--- config.mk ---
export PLATFORM = ihp-sg13g2
export DESIGN_NAME = dp_sequencer
export DESIGN_NICKNAME = d
export VERILOG_FILES = /design/src/rtl/dp_pkg.sv /design/src/rtl/cond_eval.sv /design/src/rtl/dp_sequencer.sv
export SDC_FILE = /design/constraint.sdc
export NUM_CORES = 1
export LEC_CHECK = 0
export CELL_PAD_IN_SITES_DETAIL_PLACEMENT = 1
export CELL_PAD_IN_SITES_GLOBAL_PLACEMENT = 2
export CORE_MARGIN = 24
export CORE_UTILIZATION = 37
export CTS_BUF_LIST = sg13g2_buf_16
export DETAILED_ROUTE_END_ITERATION = 16
export DONT_BUFFER_PORTS = 1
export GPL_TIMING_DRIVEN = 0
export HOLD_SLACK_MARGIN = 0.05
export PLACE_DENSITY_LB_ADDON = 0.1
export SYNTH_ARGS = -nofsm -noshare
export SYNTH_HDL_FRONTEND = slang
export SYNTH_SLANG_ARGS = --single-unit
--- constraint.sdc ---
create_clock -name clk -period 1.7 [get_ports clk]
set_input_delay 0.34 -clock clk [delete_from_list [all_inputs] [get_ports clk]]
set_output_delay 0.34 -clock clk [all_outputs]
set_load 0.01 [all_outputs]
--- src/rtl/dp_pkg.sv ---
// Shared types and encodings for the data-processing sequencer and its datapath.
package dp_pkg;

    typedef enum logic [2:0] {
        ST_IDLE,
        ST_HLOAD,
        ST_LOAD,
        ST_EXEC,
        ST_WB
    } state_t;

    // ALU operation encodings driven on ALU_op
    localparam logic [2:0] ALU_ADD = 3'b000;
    localparam logic [2:0] ALU_SUB = 3'b001;
    localparam logic [2:0] ALU_AND = 3'b010;
    localparam logic [2:0] ALU_ORR = 3'b011;
    localparam logic [2:0] ALU_EOR = 3'b100;
    localparam logic [2:0] ALU_MOV = 3'b101;
    localparam logic [2:0] ALU_MVN = 3'b110;
    localparam logic [2:0] ALU_CMP = 3'b111;

    typedef enum logic [3:0] {
        COND_EQ = 4'b0000,
        COND_NE = 4'b0001,
        COND_CS = 4'b0010,
        COND_CC = 4'b0011,
        COND_MI = 4'b0100,
        COND_PL = 4'b0101,
        COND_VS = 4'b0110,
        COND_VC = 4'b0111,
        COND_HI = 4'b1000,
        COND_LS = 4'b1001,
        COND_GE = 4'b1010,
        COND_LT = 4'b1011,
        COND_GT = 4'b1100,
        COND_LE = 4'b1101,
        COND_AL = 4'b1110,
        COND_NV = 4'b1111
    } cond_t;

    typedef enum logic [1:0] {
        SHIFT_LSL = 2'b00,
        SHIFT_LSR = 2'b01,
        SHIFT_ASR = 2'b10,
        SHIFT_ROR = 2'b11
    } shift_t;

    // Instruction fields captured on the accept cycle (immediate kept separately
    // because its width is a top-level parameter).
    typedef struct packed {
        logic [3:0] cond;
        logic [2:0] alu;
        logic [3:0] rn;
        logic [3:0] rm;
        logic [3:0] rs;
        logic [3:0] rd;
        logic [1:0] shift_op;
        logic [4:0] shift_imm;
        logic       use_imm;
        logic       shift_reg;
        logic       zero_a;
        logic       set_flags;
        logic       write;
    } op_fields_t;

endpackage

--- src/rtl/cond_eval.sv ---
// Combinational ARM condition-code check against an NZCV nibble {N,Z,C,V}.
module cond_eval
    import dp_pkg::*;
(
    input  logic [3:0] cond,
    input  logic [3:0] nzcv,
    output logic       pass
);

    logic flag_n;
    logic flag_z;
    logic flag_c;
    logic flag_v;

    assign flag_n = nzcv[3];
    assign flag_z = nzcv[2];
    assign flag_c = nzcv[1];
    assign flag_v = nzcv[0];

    always_comb begin
        pass = 1'b0;
        case (cond)
            COND_EQ: pass = flag_z;
            COND_NE: pass = !flag_z;
            COND_CS: pass = flag_c;
            COND_CC: pass = !flag_c;
            COND_MI: pass = flag_n;
            COND_PL: pass = !flag_n;
            COND_VS: pass = flag_v;
            COND_VC: pass = !flag_v;
            COND_HI: pass = flag_c && !flag_z;
            COND_LS: pass = !flag_c || flag_z;
            COND_GE: pass = (flag_n == flag_v);
            COND_LT: pass = (flag_n != flag_v);
            COND_GT: pass = !flag_z && (flag_n == flag_v);
            COND_LE: pass = flag_z || (flag_n != flag_v);
            COND_AL: pass = 1'b1;
            default: pass = 1'b0;
        endcase
    end

endmodule

--- src/rtl/dp_sequencer.sv ---
// Multi-cycle controller for the register-file/shifter/ALU datapath: IDLE -> LOAD -> EXEC -> WB
// for instructions, IDLE -> HLOAD for host register loads (host wins ties).
module dp_sequencer
    import dp_pkg::*;
#(
    parameter int STATUS_W = 32,
    parameter int IMM_W    = 32
) (
    input  logic                clk,
    input  logic                rst_n,
    input  logic                ld_valid,
    input  logic [3:0]          ld_addr,
    output logic                ld_ready,
    input  logic                op_valid,
    output logic                op_ready,
    input  logic [3:0]          op_cond,
    input  logic [2:0]          op_alu,
    input  logic [3:0]          op_rn,
    input  logic [3:0]          op_rm,
    input  logic [3:0]          op_rs,
    input  logic [3:0]          op_rd,
    input  logic [1:0]          op_shift_op,
    input  logic [4:0]          op_shift_imm,
    input  logic [IMM_W-1:0]    op_imm,
    input  logic                op_use_imm,
    input  logic                op_shift_reg,
    input  logic                op_zero_a,
    input  logic                op_set_flags,
    input  logic                op_write,
    input  logic [STATUS_W-1:0] status_in,
    output logic [3:0]          A_addr,
    output logic [3:0]          B_addr,
    output logic [3:0]          shift_addr,
    output logic [3:0]          w_addr,
    output logic                en_A,
    output logic                en_B,
    output logic                en_S,
    output logic                en_status,
    output logic                w_en,
    output logic                sel_A,
    output logic                sel_B,
    output logic                sel_shift,
    output logic                wb_sel,
    output logic [1:0]          shift_op,
    output logic [31:0]         shift_imme,
    output logic [IMM_W-1:0]    imme_data,
    output logic [2:0]          ALU_op,
    output logic                done,
    output logic                skipped
);

    state_t     state;
    state_t     state_next;
    op_fields_t op_q;
    logic [IMM_W-1:0] imm_q;
    logic [3:0] ld_addr_q;
    logic       cond_pass;
    logic       unused_status;

    assign unused_status = ^status_in[STATUS_W-5:0];

    cond_eval u_cond_eval (
        .cond (op_q.cond),
        .nzcv (status_in[STATUS_W-1 -: 4]),
        .pass (cond_pass)
    );

    // State register plus the instruction / host-load latches, written only on accept
    always_ff @(posedge clk) begin
        if (!rst_n) begin
            state     <= ST_IDLE;
            op_q      <= '0;
            imm_q     <= '0;
            ld_addr_q <= '0;
        end else begin
            state <= state_next;
            if (op_ready) begin
                op_q.cond      <= op_cond;
                op_q.alu       <= op_alu;
                op_q.rn        <= op_rn;
                op_q.rm        <= op_rm;
                op_q.rs        <= op_rs;
                op_q.rd        <= op_rd;
                op_q.shift_op  <= op_shift_op;
                op_q.shift_imm <= op_shift_imm;
                op_q.use_imm   <= op_use_imm;
                op_q.shift_reg <= op_shift_reg;
                op_q.zero_a    <= op_zero_a;
                op_q.set_flags <= op_set_flags;
                op_q.write     <= op_write;
                imm_q          <= op_imm;
            end
            if (ld_ready) begin
                ld_addr_q <= ld_addr;
            end
        end
    end

    // Outputs are forced low while rst_n is low so an abort never leaks a write,
    // a flag update or a handshake on the reset edge itself.
    always_comb begin
        state_next = state;
        ld_ready   = 1'b0;
        op_ready   = 1'b0;
        A_addr     = '0;
        B_addr     = '0;
        shift_addr = '0;
        w_addr     = '0;
        en_A       = 1'b0;
        en_B       = 1'b0;
        en_S       = 1'b0;
        en_status  = 1'b0;
        w_en       = 1'b0;
        sel_A      = 1'b0;
        sel_B      = 1'b0;
        sel_shift  = 1'b0;
        wb_sel     = 1'b0;
        shift_op   = '0;
        shift_imme = '0;
        imme_data  = '0;
        ALU_op     = '0;
        done       = 1'b0;
        skipped    = 1'b0;

        if (rst_n) begin
            // Mux/ALU controls are set up in EXEC and held through WB
            if (state == ST_EXEC || state == ST_WB) begin
                sel_A      = op_q.zero_a;
                sel_B      = op_q.use_imm;
                sel_shift  = op_q.shift_reg;
                shift_op   = op_q.shift_op;
                shift_imme = {27'b0, op_q.shift_imm};
                imme_data  = imm_q;
                ALU_op     = op_q.alu;
            end

            case (state)
                ST_IDLE: begin
                    ld_ready = ld_valid;
                    op_ready = op_valid && !ld_valid;
                    if (ld_valid) begin
                        state_next = ST_HLOAD;
                    end else if (op_valid) begin
                        state_next = ST_LOAD;
                    end
                end
                ST_HLOAD: begin
                    w_en       = 1'b1;
                    wb_sel     = 1'b1;
                    w_addr     = ld_addr_q;
                    state_next = ST_IDLE;
                end
                ST_LOAD: begin
                    if (cond_pass) begin
                        en_A       = 1'b1;
                        en_B       = 1'b1;
                        en_S       = 1'b1;
                        A_addr     = op_q.rn;
                        B_addr     = op_q.rm;
                        shift_addr = op_q.rs;
                        state_next = ST_EXEC;
                    end else begin
                        done       = 1'b1;
                        skipped    = 1'b1;
                        state_next = ST_IDLE;
                    end
                end
                ST_EXEC: begin
                    en_status  = op_q.set_flags;
                    state_next = ST_WB;
                end
                ST_WB: begin
                    w_en       = op_q.write;
                    w_addr     = op_q.rd;
                    done       = 1'b1;
                    state_next = ST_IDLE;
                end
                default: begin
                    state_next = ST_IDLE;
                end
            endcase
        end
    end

endmodule

==> results of run 1 <==
[where the power goes]
group / internal [uW] / switching (uW)
Combinational: 129 / 176
Sequential: 2480 / 33.3
Clock: 1450 / 599
Total: 4060 / 808
[per-layer routing]
layer	share of wire	global-route usage
Metal5	0	0
Metal4	0.0044	0
Metal3	0.44	0.125
Metal2	0.55	0.199
[cell usage in the layout (no fill, tap or decap), types with 2 or more instances in the layout]
cell type,n
dfrbpq_1,69
and2_1,34
dfrbpq_2,5
nor2b_2,2
buf_8,7
and3_1,9
and3_2,4
tielo,27
mux2_1,5
nor2b_1,5
buf_1,81
inv_1,17
and2_2,19
a221oi_1,4
nor2_1,4
nand3_1,2
a22oi_1,5
buf_4,8
nand2_1,135
o21ai_1,71
buf_2,13
buf_16,18
nand2_2,2
tiehi,74
[cell families (layout without fill, tap and decap cells)]
group	Yosys count	count (layout)	synth area share
AND/OR/NAND/NOR	223	223	0.262
AO/OA/AOI/OAI	81	81	0.111
flip-flops	74	74	0.522
buffers and inverters	71	144	0.0807
multiplexers	6	6	0.0186
other	2	101	0.00209
XOR/XNOR	2	2	0.00418
[final cells by class]
class,instances,area share
multi-input cells,312,0.310
tie cells,101,0.0807
clock inverters,6,0.00360
plain buffers,60,0.0587
flip-flops and latches,74,0.400
clock buffers,17,0.0849
inverters,11,0.00659
repair buffers,50,0.0549
[repair_timing]
action	4_1_cts	5_1_grt
pin swaps	11	7
setup buffers	17	5
endpoints found under the setup margin	90	83
endpoints found under the hold margin	0	0
hold buffers	0	0
gates resized for setup	48	18
cloned	0	0
[how the worst max path moves through the flow]
| stage | from | endpoint | slack, ns | depth (start not counted) |
|---|---|---|---|---|
| after floorplan | status_in[31] | en_B | 0.08 | 7 |
| after global placement | status_in[31] | en_B | -0.17 | 7 |
| after detailed placement | rst_n | imme_data[7] | -0.42 | 8 |
| after CTS | op_q[33] | en_B | -0.07 | 9 |
| after global routing | op_q[33] | en_B | -0.13 | 9 |
| final | op_q[33] | en_B | -0.04 | 9 |
[worst max-delay path: cells and delay by family, from the launching register on]
kind	cells	cell delay, ns
buffers and inverters	4	0.34
multiplexers	1	0.24
XOR/XNOR	1	0.10
AND/OR/NAND/NOR	1	0.12
AO/OA/AOI/OAI	2	0.17
flip-flops	1	0.21
[sequential cells by signal, summed over array words and instances, names as in the netlist]
signal,count
imm_q,32
ld_addr_q,4
op_q,35
state,3
[stage by stage]
stage               area (sq um)  setup WS, ns  total power [uW]
floorplan                   7660        0.0806              2700
global placement            7660        -0.174              2750
detailed placement          7880        -0.422              2780
CTS                         8970       -0.0695              4870
global route                9080        -0.129              5030
finish                      9080       -0.0394              4870
==> results.toml, run 1 <==
[status]
outcome = "finished with violations"
failed_checks = "max-fanout violations, negative setup slack"

[hold_path]
min_to = "op_q[13]"
hold_depth = 2
min_from = "op_rd[1]"
hold_path_class = "primary input to flip-flop"

[worst_setup_path]
slowest_stage = "mux4_1"
rr_startpoint = "state[1]"
crit_type = "flip-flop to primary output"
crit_top_cell = "buf_8"
cpPeakStageDelay_ns = 0.24
critPathLaunchType = "flip-flop"
timing.critical_path.cells = "mux4_1 -> xor2_1 -> a22oi_1 -> o21ai_1 -> buf_2 -> buf_8 -> buf_16 -> and2_2 -> buf_8"
cp_data_arrival_time_ns = 1.40
critical_path.endpoint_type = "primary output"
rr_worst_depth = 10
cp.required_ns = 1.36
r2r_slack_ns = 0.18
timing.rr.end = "imm_q[2]"
worstPathMaxFanout = 7

[die]
die_h_microns = 185
tapCellCount = 0
pin_count = 205
coreArea_sq_um = 18100
dieArea_sq_um = 34200
die_w_microns = 185
initial_utilization = 0.384
rows = 35

[pwr]
ir_drop_uv = 12400
powerDensity_nw_per_um2 = 536
leakage_uw = 0.552

[timing]
finalHoldViolCount = 0
rsz0062_at_grt = "true"
period_minus_slack_ns = 1.74
tightest_slew_ns = 0.241
fin_tns_setup_ns = -0.137
finalCritPeriodShare = 1.02
final_max_slew_viol_count = 0
whs_ns = 0.219
fmax_mhz = 575
drv_fanout = 1
fin_ws_ns = -0.0394
setup_violations = 6
fin_skew_ns = 0.0117
relSlewSlack = 0.904

[global_route]
grt_pass1_wl_microns = 28800
grt_pass1_vias = 3622
grt_usage = 0.0790
grt_overflow = 0
grt_max_degree = 17
antenna_found_initial = 0

[placed_design]
portBuffers = 0
gp_congestion = 0.569
place.detailed.hpwl_microns = 16300
placed_cells = 588

[route]
wl_metal4_microns = 87
ant_nets = 0
drc = 0
first_pass_iters = 4
wl_per_cell_microns = 31.6
wl_metal2_microns = 11000
dr_wl_metal3_microns = 8800
viasPerCell = 5.23
totalWireLength_microns = 19900
vias = 3299
drt_iter0_markers = 148

[final_layout]
register_area_sq_um = 3630
n_antenna_cell = 0
multi_input_area_sq_um = 2820
drive_gt1_frac = 0.132
instances_no_fill = 631
area_growth_pct = 30.8
fin_nets = 734
fillCellCount = 1299
fin_util = 0.502

[flow_run]
drv_cap = 0

[synth]
ys_warn_count = 1
yosysMostFrequentCell = "nand2_1"
ys_top_cells_by_count = "137 x nand2_1, 74 x dfrbpq_1, 71 x o21ai_1"
synthTopCellsByArea = "dfrbpq_1 52%, nand2_1 14%, o21ai_1 9.3%"
ys_types = 27
synth_top_area_cell = "dfrbpq_1"
synth_top_flop_cell = "dfrbpq_1"
syn_area_sq_um = 6940
ys_seq_area_frac = 0.522
syn_area_per_cell_sq_um = 15.1
netlist.area_leader.share = 0.522
ys_ff_latch = 74
synthCells = 459

[cts]
h-tree-depth = 4
clock-root-buffer = "buf_16"
clk_pin_slew_ns = 0.02
cts_tree = "built"
cts.sinks = 74
clk_latency_ns = 0.22
ctsLongestPathBuffers = 2
cts_buffers = 17
Note: power is estimated with default switching activity, not from simulation.
==> run 2, diff against run 1 <==
Settings changed: SETUP_SLACK_MARGIN set to 0.02.
==> results.toml, run 2 (same netlist as run 1, synthesis figures left out) <==
[worst_setup_path]
crit_type = "flip-flop to primary output"
crit_end = "en_B"
worstPathMaxFanout = 7
critical_path.endpoint_type = "primary output"
cp.required_ns = 1.36
critPathLaunchType = "flip-flop"
r2r_slack_ns = 0.21
rr_startpoint = "state[0]"
rr_worst_depth = 10
cp_data_arrival_time_ns = 1.41
timing.rr.end = "imm_q[2]"
startpoint = "op_q[33]"

[timing]
setup_violations = 6
fmax_mhz = 570
finalCritPeriodShare = 1.03
relSlewSlack = 0.916
whs_ns = 0.221
period_minus_slack_ns = 1.75
rsz0062_at_grt = "true"
fin_ws_ns = -0.0530
final_max_slew_viol_count = 0
finalHoldViolCount = 0
drv_fanout = 1
tightest_slew_ns = 0.210
fin_skew_ns = 0.00978

[cts]
clk_latency_ns = 0.22
cts_buffers = 17
clk_pin_slew_ns = 0.02
clock-root-buffer = "buf_16"
ctsLongestPathBuffers = 2
cts_tree = "built"
h-tree-depth = 4
cts_hold_buf = 0
cts.sinks = 74

[final_layout]
layout.cells.most_common_list = "135 x nand2_1, 82 x buf_1, 74 x tiehi"
reg_top3 = "op_q: 35 flops, imm_q: 32 flops, ld_addr_q: 4 flops"
n_antenna_cell = 0
final_common_cell = "nand2_1"
area_growth_pct = 31.2
drive_gt1_frac = 0.130
multi_input_area_sq_um = 2820
regMostFlops = "op_q"
largest_reg_flops = 35
fin_util = 0.503
register_area_sq_um = 3630
fin_nets = 736
fillCellCount = 1298

[route]
ant_nets = 0
vias = 3306
drt_iter0_markers = 162
drc = 0
wl_metal2_microns = 11000
first_pass_iters = 4
totalWireLength_microns = 20000
viasPerCell = 5.22
wl_per_cell_microns = 31.6
wl_metal4_microns = 147
dr_wl_metal3_microns = 8850

[pwr]
powerDensity_nw_per_um2 = 535
ir_drop_uv = 12700
leakage_uw = 0.551

[die]
initial_utilization = 0.384
rows = 35
dieArea_sq_um = 34200
coreArea_sq_um = 18100
pin_count = 205
die_h_microns = 185
die_w_microns = 185
tapCellCount = 0

[status]
outcome = "finished with violations"
failed_checks = "max-fanout violations, negative setup slack"

[global_route]
grt_usage = 0.0791
grt_pass1_vias = 3625
grt_overflow = 0
grt_max_degree = 17
antenna_found_initial = 0
grt_pass1_wl_microns = 28800

[placed_design]
portBuffers = 0
gp_congestion = 0.569
place.detailed.hpwl_microns = 16300
pre_cts_ws_ns = -0.422

[flow_run]
drv_cap = 0

[hold_path]
min_from = "op_rd[1]"
hold_path_class = "primary input to flip-flop"
==> run 2: cell types whose count changed in the layout (fill, tap and decap cells not counted), sizes merged <==
cell / change
buf: +2
==> run 2: timing repair <==
action	CTS	global route
setup buffers	18	6
gates resized for setup	51	16
endpoints found under the setup margin	93	75
hold endpoints to repair	0	0
pin swaps	12	8
==> run 2: how the worst min path moves through the flow <==
stage	slack, ns	to	depth (start not counted)
6_report	0.22	op_q[13]	2
5_1_grt	0.18	op_q[8]	2
4_1_cts	0.21	imm_q[21]	2
3_5_place_dp	0.28	imm_q[28]	2
3_3_place_gp	0.28	imm_q[21]	2
2_1_floorplan	0.27	imm_q[0]	2
==> run 2: worst max-delay path: stages, from the launching register on <==
cell and delay, ns:
dfrbpq_2 0.21, mux4_1 0.24, xor2_1 0.10, a22oi_1 0.11, o21ai_1 0.06, buf_2 0.11
buf_8 0.09, buf_16 0.07, and2_2 0.13, buf_8 0.09
==> run 2: power breakdown <==
| part | internal [uW] | switching [uW] | total, uW |
|---|---|---|---|
| sequential | 2480 | 32.9 | 2520 |
| clock | 1450 | 599 | 2050 |
| combinational | 130 | 178 | 308 |
| total | 4060 | 810 | 4870 |
==> run 2: per-layer routing <==
| layer | up-vias | part of all wire | track usage |
|---|---|---|---|
| Metal1 | 1757 | - | - |
| Metal2 | 1517 | 0.55 | 0.200 |
| Metal3 | 32 | 0.44 | 0.125 |
| Metal4 | 0 | 0.0073 | 0 |
| Metal5 | - | 0 | 0 |
==> run 2: per-stage QoR <==
stage	power [uW]	instances	TNS [ns]	area, sq um
2_1_floorplan	2700	558	0	7660
3_3_place_gp	2750	558	-3.12	7660
3_5_place_dp	2780	588	-26.54	7880
4_1_cts	4880	629	-0.347	9000
5_1_grt	5030	633	-1.44	9110
6_report	4870	633	-0.166	9110
==> run 2: cell type report <==
cell class / count / area share
Sequential cell: 74 / 0.399
Multi-Input combinational cell: 312 / 0.309
Clock buffer: 17 / 0.0846
Tie cell: 101 / 0.0805
Buffer: 60 / 0.0586
Timing Repair Buffer: 52 / 0.0582
Inverter: 11 / 0.00657
Clock inverter: 6 / 0.00358
